`src/rtl/updown_counter_pkg.sv`:
```
// Shared constants and helpers for the up/down modulo counter family.
// Provides default sizing, the load-value clamp and the MODULUS/WIDTH legality rule.
package updown_counter_pkg;

    localparam int default_width      = 8;
    localparam int default_modulus    = 256;
    localparam int default_prescale_w = 4;

    // Helpers operate at a fixed wide width; callers truncate to their own WIDTH.
    localparam int clamp_w = 32;

    function automatic logic [clamp_w-1:0] clamp_val(
        input logic [clamp_w-1:0] value,
        input logic [clamp_w:0]   modulus
    );
        logic [clamp_w:0] wide_s;
        logic [clamp_w:0] top_s;
        wide_s = {1'b0, value};
        top_s  = modulus - (clamp_w + 1)'(1);
        if (wide_s >= modulus) begin
            clamp_val = top_s[clamp_w-1:0];
        end else begin
            clamp_val = value;
        end
    endfunction

    function automatic bit modulus_legal(input int width, input longint modulus);
        bit ok_s;
        ok_s = (width >= 32'sd2) && (width <= 32'sd31) &&
               (modulus >= 64'sd2) && (modulus <= (64'sd1 <<< width));
        return ok_s;
    endfunction

endpackage

```
`src/rtl/tick_divider.sv`:
```
// Programmable prescaler: emits a one-cycle tick every prescale+1 enabled cycles.
// clear restarts the count and suppresses the tick on that edge.
module tick_divider
    import updown_counter_pkg::*;
#(
    parameter int PRESCALE_W = default_prescale_w
) (
    input  logic                  clk,
    input  logic                  rst,
    input  logic                  en,
    input  logic                  clear,
    input  logic [PRESCALE_W-1:0] prescale,
    output logic                  tick
);

    logic [PRESCALE_W-1:0] psc_r;
    logic                  tick_s;

    // Compare against the live setting so a lowered prescale fires on the next enabled cycle.
    always_comb begin
        tick_s = 1'b0;
        if (en && !clear && (psc_r >= prescale)) begin
            tick_s = 1'b1;
        end else begin
            tick_s = 1'b0;
        end
    end

    // Prescale counter: cleared by load or tick, frozen while disabled.
    always_ff @(posedge clk or posedge rst) begin
        if (rst) begin
            psc_r <= '0;
        end else if (clear) begin
            psc_r <= '0;
        end else if (en) begin
            if (tick_s) begin
                psc_r <= '0;
            end else begin
                psc_r <= psc_r + PRESCALE_W'(1);
            end
        end else begin
            psc_r <= psc_r;
        end
    end

    assign tick = tick_s;

endmodule

```
`src/rtl/updown_mod_counter.sv`:
```
// Modulo-MODULUS up/down counter with prescaler, synchronous clamped load, tc and wrap pulse.
// Define UPDOWN_COUNTER_SAT_EN to saturate at the bounds instead of wrapping (wrap then stays 0).
module updown_mod_counter
    import updown_counter_pkg::*;
#(
    parameter int WIDTH      = default_width,
    parameter int MODULUS    = default_modulus,
    parameter int PRESCALE_W = default_prescale_w
) (
    input  logic                  clk,
    input  logic                  rst,
    input  logic                  en,
    input  logic                  up,
    input  logic                  load,
    input  logic [WIDTH-1:0]      load_val,
    input  logic [PRESCALE_W-1:0] prescale,
    output logic [WIDTH-1:0]      q,
    output logic                  tc,
    output logic                  wrap
);

    if (!modulus_legal(WIDTH, longint'(MODULUS))) begin : g_bad_modulus
        $error("updown_mod_counter: MODULUS must satisfy 2 <= MODULUS <= 2**WIDTH");
    end

    // Held WIDTH bits wide so MODULUS == 2**WIDTH yields all-ones, not an overflowed compare.
    localparam logic [WIDTH-1:0] max_val = WIDTH'(MODULUS - 1);

    logic [WIDTH-1:0] q_r;
    logic             wrap_r;
    logic             tick_s;
    logic [WIDTH-1:0] load_clamped_s;
    logic [WIDTH-1:0] next_q_s;
    logic             next_wrap_s;

    tick_divider #(
        .PRESCALE_W (PRESCALE_W)
    ) u_tick_divider (
        .clk      (clk),
        .rst      (rst),
        .en       (en),
        .clear    (load),
        .prescale (prescale),
        .tick     (tick_s)
    );

    assign load_clamped_s = WIDTH'(clamp_val(clamp_w'(load_val), (clamp_w + 1)'(MODULUS)));

    // Step result for the direction sampled on this edge.
    always_comb begin
        next_q_s    = q_r;
        next_wrap_s = 1'b0;
        if (up) begin
            if (q_r == max_val) begin
`ifdef UPDOWN_COUNTER_SAT_EN
                next_q_s    = q_r;
                next_wrap_s = 1'b0;
`else
                next_q_s    = '0;
                next_wrap_s = 1'b1;
`endif
            end else begin
                next_q_s    = q_r + WIDTH'(1);
                next_wrap_s = 1'b0;
            end
        end else begin
            if (q_r == '0) begin
`ifdef UPDOWN_COUNTER_SAT_EN
                next_q_s    = q_r;
                next_wrap_s = 1'b0;
`else
                next_q_s    = max_val;
                next_wrap_s = 1'b1;
`endif
            end else begin
                next_q_s    = q_r - WIDTH'(1);
                next_wrap_s = 1'b0;
            end
        end
    end

    // Count register: reset > load > step > hold; wrap only survives a wrapping step.
    always_ff @(posedge clk or posedge rst) begin
        if (rst) begin
            q_r    <= '0;
            wrap_r <= 1'b0;
        end else if (load) begin
            q_r    <= load_clamped_s;
            wrap_r <= 1'b0;
        end else if (tick_s) begin
            q_r    <= next_q_s;
            wrap_r <= next_wrap_s;
        end else begin
            q_r    <= q_r;
            wrap_r <= 1'b0;
        end
    end

    // Terminal count is purely combinational so it tracks a direction change immediately.
    always_comb begin
        tc = 1'b0;
        if (up) begin
            tc = (q_r == max_val);
        end else begin
            tc = (q_r == '0);
        end
    end

    assign q    = q_r;
    assign wrap = wrap_r;

endmodule
```
`config.mk`:
```
export PLATFORM = asap7
export DESIGN_NAME = updown_mod_counter
export DESIGN_NICKNAME = d
export VERILOG_FILES = /design/src/rtl/updown_counter_pkg.sv /design/src/rtl/tick_divider.sv /design/src/rtl/updown_mod_counter.sv
export SDC_FILE = /design/constraint.sdc
export NUM_CORES = 1
export LEC_CHECK = 0
export ABC_CLOCK_PERIOD_IN_PS = 190
export BUFFER_PORTS_ARGS = -buffer_cell BUFx4_ASAP7_75t_R
export CAP_MARGIN = 25
export CORE_MARGIN = 1
export CORE_UTILIZATION = 55
export CORNER = BC
export CTS_BUF_LIST = BUFx16f_ASAP7_75t_R
export DETAILED_ROUTE_END_ITERATION = 10
export GPL_TIMING_DRIVEN = 0
export PLACE_DENSITY = 0.88
export SLEW_MARGIN = 10
export SYNTH_ARGS = -nofsm -noshare
export SYNTH_HDL_FRONTEND = slang
export SYNTH_SLANG_ARGS = --single-unit
```
`constraint.sdc`:
```
# times in ps, capacitances in fF
create_clock -name clk -period 190 [get_ports clk]
set_input_delay 38 -clock clk [delete_from_list [all_inputs] [get_ports clk]]
set_output_delay 38 -clock clk [all_outputs]
set_load 2 [all_outputs]
```
==> results.json, run 1 <==
{
  "dpl.hpwl_um": 261,
  "dpl.cell_count": 206,
  "skew_ps": 1.36,
  "synthCells": 129,
  "grt_pass1_vias": 1407,
  "violations": "negative setup slack",
  "cts_buffers": 3,
  "gp_congestion": 0.481,
  "grt_pass1_wl_um": 613,
  "status": "finished with violations",
  "avgSynthCellArea_um2": 0.130,
  "rsz0062_at_grt": "yes",
  "wl_m2_um": 131,
  "drc": 0,
  "drive_gt1_frac": 0.478,
  "die_y_um": 7.52,
  "ys_warn_count": 1,
  "firstDrtPassIters": 2,
  "slew_violations": 0,
  "layout.cells.non_filler": 222,
  "critPathLaunchType": "flop",
  "die_w_um": 7.52,
  "p_per_area_nw_per_um2": 19900,
  "start_util": 0.569,
  "route.m4.wl_um": 43,
  "fin_crit_ps": 213,
  "postLayoutCoreUtil": 0.789,
  "dieArea_um2": 56.5,
  "grt_overflow": 0,
  "port_buffers": 25,
  "core_um2": 29.5,
  "crit_required_ps": 152,
  "cts.sinks": 13,
  "cts_buffer_depth": 2,
  "cp.arrival_ps": 175,
  "avgViaCountPerCell": 6.70,
  "setup_viol": 4,
  "seq_area_frac_synth": 0.294,
  "root_buffer": "BUFx16f",
  "wire_per_inst_um": 1.79,
  "grt_max_degree": 14,
  "tightest_slew_ps": 83.9,
  "pre_cts_ws_ps": -18.4,
  "synth_cell_types": 40,
  "synthArstFlopShare": 1.00,
  "layout_setup_ws_ps": -23.3,
  "drt_wl_total_um": 398,
  "fin_nets": 200,
  "io_pins": 27,
  "ys_seq_elements": 13,
  "dr_wl_m3_um": 205,
  "synth_area_um2": 16.8,
  "hold_viol_final": 0,
  "vias": 1487,
  "maxCapViolations": 0,
  "clk_latency_ps": 28,
  "synth_ff_type": "DFFASRHQNx1",
  "critPathKind": "reg2out",
  "grt_usage": 0.0829,
  "fmax_mhz": 4690,
  "drt_iter0_drc": 17,
  "fill_cells": 138,
  "hold_class": "in2async",
  "diodes": 0,
  "cts_tree": "done",
  "htreeDepth": 1,
  "holdWs_ps": 33.2,
  "vdd_drop_max_v": 0.0130,
  "end_kind": "output port",
  "antenna_left": 0,
  "rows": 20,
  "critPathMaxFanout": 4,
  "leakagePower_nw": 13.4,
  "area_growth_pct": 38.6,
  "slew_headroom": 0.738,
  "finalCritPeriodShare": 1.12,
  "path_clk_slew_ps": 7
}
[cell type report]
type                    count  area [um^2]  share of cell area
multi-input cells          90         10.1               0.435
flip-flops and latches     13         4.93               0.212
repair buffers             36         3.62               0.156
well taps                  40         1.17              0.0502
plain buffers               9         1.01              0.0433
clock buffers               3        0.962              0.0414
inverters                  17        0.831              0.0358
tie cells                  13        0.569              0.0245
clock inverters             1       0.0437             0.00188
[sequential cells by signal, summed over array words and instances, names as in the netlist]
signal / flops
wrap: 1
q: 8
u_tick_divider.psc_r: 4
[cell usage in the layout, fill, tap and decap left out, types with 3 or more instances in the layout]
cell         instances
AND2x2               6
AND3x1               8
AO221x1              3
AOI21x1              4
BUFx16f              3
BUFx3               12
BUFx4               25
BUFx6f               6
DFFASRHQNx1         13
INVx1               13
INVx2                4
NAND2x1             11
NOR2x1               8
OA211x2              7
OA21x2               6
OR3x1                7
OR5x1                4
TIEHIx1             13
[final timing paths]
path | slack [ps] | to | depth (start not counted) | from
setup / recovery | -23 | tc | 5 | q[2]$_DFFE_PP0P_
hold / removal | 33 | q[7]$_DFFE_PP0P_ | 2 | rst
setup reg to reg | -11 | q[7]$_DFFE_PP0P_ | 7 | q[2]$_DFFE_PP0P_
hold reg to reg | 52 | u_tick_divider.psc_r[1]$_DFFE_PP0P_ | 2 | u_tick_divider.psc_r[1]$_DFFE_PP0P_
max in group asynchronous | 141 | q[4]$_DFFE_PP0P_ | 2 | rst
min in group clk | 34 | q[2]$_DFFE_PP0P_ | 2 | load_val[2]
[through the flow]
step | area (um^2) | setup TNS (ps) | power [mW]
final | 23.2 | -46.5 | 0.462
after global placement | 21.0 | -17.6 | 0.247
after global routing | 23.2 | -58.4 | 0.472
after floorplan | 17.3 | 0 | 0.210
after detailed placement | 21.0 | -18.4 | 0.249
after CTS | 22.7 | -19.6 | 0.453
[worst max-delay path: stages (launching register included)]
cell and delay (ps):
DFFASRHQNx1 53, INVx2 13, AND5x2 33, AND2x2 17, AO21x2 17, BUFx6f 13
[cells in the mapped netlist (2+ instances only)]
master	count	area (um^2)
OA211x2	7	0.816
BUFx6f	3	0.437
AND5x1	2	0.233
DFFASRHQNx1	13	4.93
OR2x2	2	0.175
AO21x1	2	0.175
OR5x1	4	0.467
INVx1	12	0.525
AO221x1	3	0.437
BUFx2	2	0.146
AND2x2	6	0.525
OR3x1	7	0.612
NOR2x1	8	0.700
BUFx3	2	0.175
AOI21x1	3	0.350
INVx2	4	0.233
OA21x2	6	0.612
NAND2x1	11	0.962
OA31x2	2	0.437
AND3x1	8	0.700
AO21x2	2	0.204
AND5x2	2	0.583
[layer usage]
layer	share of wire	up-vias	track usage
M7	0	-	0
M6	0	0	0
M5	0.045	0	0.0360
M4	0.11	21	0.0201
M3	0.52	118	0.170
M2	0.33	792	0.178
M1	-	556	-
[logic make-up (layout without fill, tap and decap cells)]
group           Yosys count  after routing  synth area share
other cells               1             13           0.00261
simple gates             56             56             0.339
xor+xnor                  2              2            0.0191
compound gates           31             32             0.237
flops                    13             13             0.294
buf+inv                  26             66             0.108
[power by group]
group	leakage, nW	total, mW	internal (mW)	switching [mW]
Sequential	1.42	0.0970	0.0871	0.00991
Combinational	10.9	0.170	0.0905	0.0796
Clock	0.995	0.195	0.145	0.0499
Total	13.4	0.462	0.322	0.139
[what timing repair did]
action,4_1_cts,5_1_grt
resized for setup,4,1
setup endpoints to repair,1,11
pin swaps,3,5
gates cloned,0,1
setup buffers,7,4
hold buffers,0,0
(Power assumes the default switching activity.)
==> run 2: changes to the inputs <==
CORE_UTILIZATION = 40   (was 55)
HOLD_SLACK_MARGIN = 6.0   (was default)
PLACE_DENSITY = 0.7   (was 0.88)
==> run 2 against run 1 <==
The flow still finishes with violations (negative setup slack). Power rose by 0.20%. Non-clock buffer count did not move. Critical endpoint unchanged. Core utilization fell by 20 points. Sequential share of layout area fell by 0.21 points. Critical path type unchanged. Critical path depth did not move. Combinational power barely moved.
==> results.json, run 2 (synthesis results as in run 1) <==
{
  "status": "finished with violations",
  "violations": "negative setup slack",
  "io_pins": 27,
  "largest_reg_flops": 8,
  "layout_setup_ws_ps": -21.9,
  "root_buffer": "BUFx16f",
  "gp_congestion": 0.476,
  "finalCritPeriodShare": 1.12,
  "p_seq_frac": 0.210,
  "maxCapViolations": 0,
  "design_area_um2": 23.5,
  "wire_per_inst_um": 1.74,
  "die_y_um": 8.47,
  "port_buffers": 25,
  "cts_buffers": 3,
  "drt_iter0_drc": 27,
  "grt_usage": 0.0685,
  "final_cell_mix": "BUFx4, INVx1, DFFASRHQNx1, TIEHIx1",
  "start_util": 0.420,
  "holdWs_ps": 34.2,
  "critPathMaxStageDelay_ps": 53,
  "grt_max_degree": 14,
  "vias": 1467,
  "setup_viol": 4,
  "path_buf_inv": 2,
  "end_kind": "output port",
  "cts_tree": "done",
  "critPathMaxFanout": 4,
  "crit_required_ps": 152,
  "hold_class": "in2reg",
  "rsz0062_at_grt": "yes",
  "fmax_mhz": 4720,
  "postLayoutCoreUtil": 0.588,
  "path_cells": "INVx2 > AND5x2 > AND2x2 > AO21x2 > BUFx6f",
  "drt_wl_total_um": 396,
  "antenna_left": 0,
  "dpl.hpwl_um": 274,
  "firstDrtPassIters": 4,
  "switching_share": 0.298,
  "htreeDepth": 1,
  "switchingPower_mw": 0.138,
  "critPathSlowestCell": "DFFASRHQNx1",
  "area_growth_pct": 40.0,
  "cts.sinks": 13,
  "diodes": 0,
  "drc": 0,
  "path_clk_slew_ps": 7,
  "p_per_area_nw_per_um2": 19700,
  "slew_headroom": 0.735,
  "core_um2": 39.9,
  "placed_area_um2": 21.2,
  "grt_overflow": 0,
  "die_w_um": 8.47,
  "slew_violations": 0,
  "final_common_cell": "BUFx4",
  "rows": 23,
  "cp.arrival_ps": 174,
  "grt_pass1_vias": 1305,
  "hold_viol_final": 0,
  "crit_family": "flip-flops",
  "skew_ps": 0.876,
  "avgViaCountPerCell": 6.43,
  "grt_pass1_wl_um": 589,
  "hold_buffers": 0,
  "fin_nets": 200,
  "critPathLaunchType": "flop",
  "vdd_drop_max_v": 0.00712,
  "drive_gt1_frac": 0.478,
  "cts_buffer_depth": 2,
  "tightest_slew_ps": 84.8,
  "leakagePower_nw": 13.4,
  "clk_latency_ps": 27,
  "clkPwrFrac": 0.418,
  "fin_crit_ps": 212,
  "critPathKind": "reg2out",
  "p_int_mw": 0.325,
  "power_frac_comb": 0.372,
  "dieArea_um2": 71.8
}
-- run 2: cell types whose count changed in the layout (fill, tap and decap cells not counted) --
| cell | change |
|---|---|
| BUFx3 | -1 |
| BUFx6f | +1 |
-- run 2: power by group through the flow --
| stage | logic [mW] | registers (mW) | clock network [mW] |
|---|---|---|---|
| 6_report | 0.172 | 0.0974 | 0.193 |
| 4_1_cts | 0.166 | 0.0972 | 0.194 |
| 5_1_grt | 0.178 | 0.0979 | 0.197 |
| 3_3_place_gp | 0.150 | 0.0979 | 0 |
| 3_5_place_dp | 0.152 | 0.0981 | 0 |
| 2_1_floorplan | 0.113 | 0.0969 | 0 |
-- run 2: layout make-up --
type / instances / area [um^2]
Timing Repair Buffer: 36 / 3.67
Tie cell: 13 / 0.569
Inverter: 17 / 0.831
Clock buffer: 3 / 0.962
Sequential cell: 13 / 4.93
Clock inverter: 1 / 0.0437
Multi-Input combinational cell: 90 / 10.1
Tap cell: 46 / 1.34
Fill cell: 233 / 16.4
Buffer: 9 / 1.01
-- run 2: path summary, 6_finish.rpt --
| kind | to | cells after the start | slack [ps] | startpoint |
|---|---|---|---|---|
| min in group asynchronous | q[5]$_DFFE_PP0P_ | 2 | 34 | rst |
| worst max-delay path | tc | 5 | -22 | q[2]$_DFFE_PP0P_ |
| worst max register to register | q[7]$_DFFE_PP0P_ | 7 | -9 | q[2]$_DFFE_PP0P_ |
| max in group asynchronous | q[1]$_DFFE_PP0P_ | 2 | 140 | rst |
| worst min register to register | u_tick_divider.psc_r[1]$_DFFE_PP0P_ | 2 | 52 | u_tick_divider.psc_r[1]$_DFFE_PP0P_ |
| worst min-delay path | q[2]$_DFFE_PP0P_ | 2 | 34 | load_val[2] |
-- run 2: stage by stage --
stage                     total power [mW]  TNS (ps)  setup WS [ps]  cells
after CTS                            0.457     -27.3          -20.6    224
after floorplan                      0.210         0           10.4    141
final                                0.463     -40.3          -21.9    228
after global placement               0.248     -18.1          -18.1    212
after detailed placement             0.250     -18.9          -18.9    212
after global routing                 0.473     -52.5          -24.3    228
-- run 2: metal layers --
layer  GRT usage  vias to the layer above  wire length [um]
M5        0.0340                        0                17
M2         0.144                      788               148
M4        0.0204                       21                37
M1             -                      556                 -
M7             0                        -                 0
M6             0                        0                 0
M3         0.136                      102               192
-- run 2: repair_timing --
| item | CTS | global route |
|---|---|---|
| endpoints found under the setup margin | 1 | 12 |
| gates resized for setup | 3 | 3 |
| gates cloned | 0 | 1 |
| pin swaps | 2 | 10 |
| setup buffers | 8 | 3 |
==> run 3: changes to the inputs <==
CORE_ASPECT_RATIO = 0.75   (was default)
==> run 3 against run 2 <==
The run still ends with negative setup slack unresolved. Via count increased by 2.3%. Clock power hardly changed. Wire length down 2.0%.
==> results.json, run 3 (synthesis results as in run 1) <==
{
  "status": "finished with violations",
  "violations": "negative setup slack",
  "multiInputGateArea_um2": 9.97,
  "grt_usage": 0.0688,
  "rr_endpoint": "q[7]$_DFFE_PP0P_",
  "hold_class": "in2async",
  "finalCritPeriodShare": 1.10,
  "cts.sinks": 13,
  "grt_pass1_vias": 1376,
  "fin_crit_ps": 208,
  "slew_headroom": 0.746,
  "avgViaCountPerCell": 6.55,
  "critPathMaxFanout": 3,
  "tightest_slew_ps": 81.4,
  "tns_ps": -27.8,
  "final_common_cell": "BUFx4",
  "wire_per_inst_um": 1.69,
  "hold_viol_final": 0,
  "r2r_slack_ps": -5,
  "drt_wl_total_um": 388,
  "p_int_mw": 0.329,
  "layout_setup_ws_ps": -18.3,
  "drive_gt1_frac": 0.497,
  "p_seq_frac": 0.207,
  "final_cell_mix": "BUFx4, BUFx3, INVx1, DFFASRHQNx1, TIEHIx1",
  "die_w_um": 9.47,
  "setup_viol": 4,
  "die_y_um": 7.60,
  "core_um2": 39.9,
  "crit_required_ps": 152,
  "port_buffers": 25,
  "antenna_left": 0,
  "power_frac_comb": 0.380,
  "switchingPower_mw": 0.138,
  "root_buffer": "BUFx16f",
  "start_util": 0.419,
  "vdd_drop_max_v": 0.00660,
  "critPathCapture": "tc",
  "cts_tree": "done",
  "grt_pass1_wl_um": 633,
  "path_cells": "BUFx3 > INVx3 > AND5x2 > AND2x2 > AO21x2 > BUFx6f",
  "htreeDepth": 1,
  "largest_reg_flops": 8,
  "clkPwrFrac": 0.414,
  "cts_buffer_depth": 2,
  "critPathMaxStageDelay_ps": 42,
  "path_clk_slew_ps": 7,
  "r2r_cells": 7,
  "fmax_mhz": 4800,
  "critPathLaunchType": "flop",
  "vias": 1501,
  "dpl.hpwl_um": 275,
  "io_pins": 27,
  "fill_cells": 213,
  "switching_share": 0.295,
  "grt_overflow": 0,
  "slew_violations": 0,
  "leakagePower_nw": 14.2,
  "area_growth_pct": 42.1,
  "drt_iter0_drc": 18,
  "maxCapViolations": 0,
  "hold_buffers": 0,
  "critPathSlowestCell": "DFFASRHQNx1",
  "drc": 0,
  "gp_congestion": 0.489,
  "firstDrtPassIters": 2,
  "cp.arrival_ps": 170,
  "postLayoutCoreUtil": 0.596,
  "skew_ps": 0.755,
  "grt_max_degree": 14,
  "dieArea_um2": 72.0,
  "end_kind": "output port",
  "startpoint": "q[3]$_DFFE_PP0P_",
  "diodes": 0,
  "rsz0062_at_grt": "yes",
  "r2r-start": "q[1]$_DFFE_PP0P_",
  "clk_latency_ps": 28,
  "critPathKind": "reg2out",
  "regArea_um2": 4.93,
  "rows": 20,
  "fin_nets": 207,
  "cts_buffers": 3,
  "totalPowerFinal_mw": 0.467,
  "p_per_area_nw_per_um2": 19600
}
[run 3: changes by cell type in the layout (fill, tap and decap cells not counted)]
cell,change
BUFx3,+9
BUFx6f,-1
AOI21x1,-1
INVx3,+1
AND4x1,+1
AND4x2,-1
INVx2,-1
[run 3: routing by layer]
| layer | part of all wire | wire [um] | track usage |
|---|---|---|---|
| M2 | 0.39 | 153 | 0.157 |
| M4 | 0.090 | 35 | 0.0219 |
| M5 | 0.031 | 12 | 0.0199 |
| M6 | 0 | 0 | 0 |
| M7 | 0 | 0 | 0 |
| M3 | 0.48 | 186 | 0.138 |
[run 3: worst min path at each step]
stage	startpoint	to	slack, ps	depth (start not counted)
after floorplan	rst	q[0]$_DFFE_PP0P_	41	1
after global routing	load_val[2]	q[2]$_DFFE_PP0P_	34	2
final	rst	q[7]$_DFFE_PP0P_	34	2
after global placement	u_tick_divider.psc_r[1]$_DFFE_PP0P_	u_tick_divider.psc_r[1]$_DFFE_PP0P_	52	2
after detailed placement	u_tick_divider.psc_r[1]$_DFFE_PP0P_	u_tick_divider.psc_r[1]$_DFFE_PP0P_	53	2
after CTS	load_val[2]	q[2]$_DFFE_PP0P_	34	2
[run 3: final cells by class]
cell class                 count  area share
buffer                         9      0.0423
clock buffer                   3      0.0404
clock inverter                 1     0.00184
inverter                      17      0.0355
multi-input combinational     89       0.419
sequential                    13       0.207
tap                           40      0.0490
tie                           13      0.0239
timing repair buffer          44       0.181
[run 3: worst max-delay path, delay by kind of cell (launching register included)]
family                 cells  cell delay (ps)
AO/OA/AOI/OAI              1               17
buffers and inverters      3               38
flip-flops                 1               42
AND/OR/NAND/NOR            2               46
[run 3: timing repair]
action | CTS | global route
resized for setup | 4 | 0
setup buffers | 10 | 9
endpoints found under the setup margin | 4 | 7
pin swaps | 4 | 2
hold endpoints to repair | 0 | 0
[run 3: stage by stage]
step | hold WS (ps) | setup slack [ps] | area [um^2] | std cells
5_1_grt | 33.6 | -22.1 | 23.8 | 229
2_1_floorplan | 40.6 | 10.4 | 17.3 | 141
3_5_place_dp | 52.9 | -18.2 | 21.0 | 206
4_1_cts | 33.6 | -19.5 | 23.0 | 220
6_report | 33.7 | -18.3 | 23.8 | 229
3_3_place_gp | 51.8 | -18.0 | 21.0 | 206
[run 3: power groups by stage]
| stage | logic (mW) | registers, mW | clock network, mW |
|---|---|---|---|
| floorplan | 0.113 | 0.0969 | 0 |
| global placement | 0.150 | 0.0980 | 0 |
| detailed placement | 0.151 | 0.0981 | 0 |
| CTS | 0.165 | 0.0965 | 0.193 |
| global route | 0.184 | 0.0971 | 0.198 |
| finish | 0.177 | 0.0964 | 0.193 |
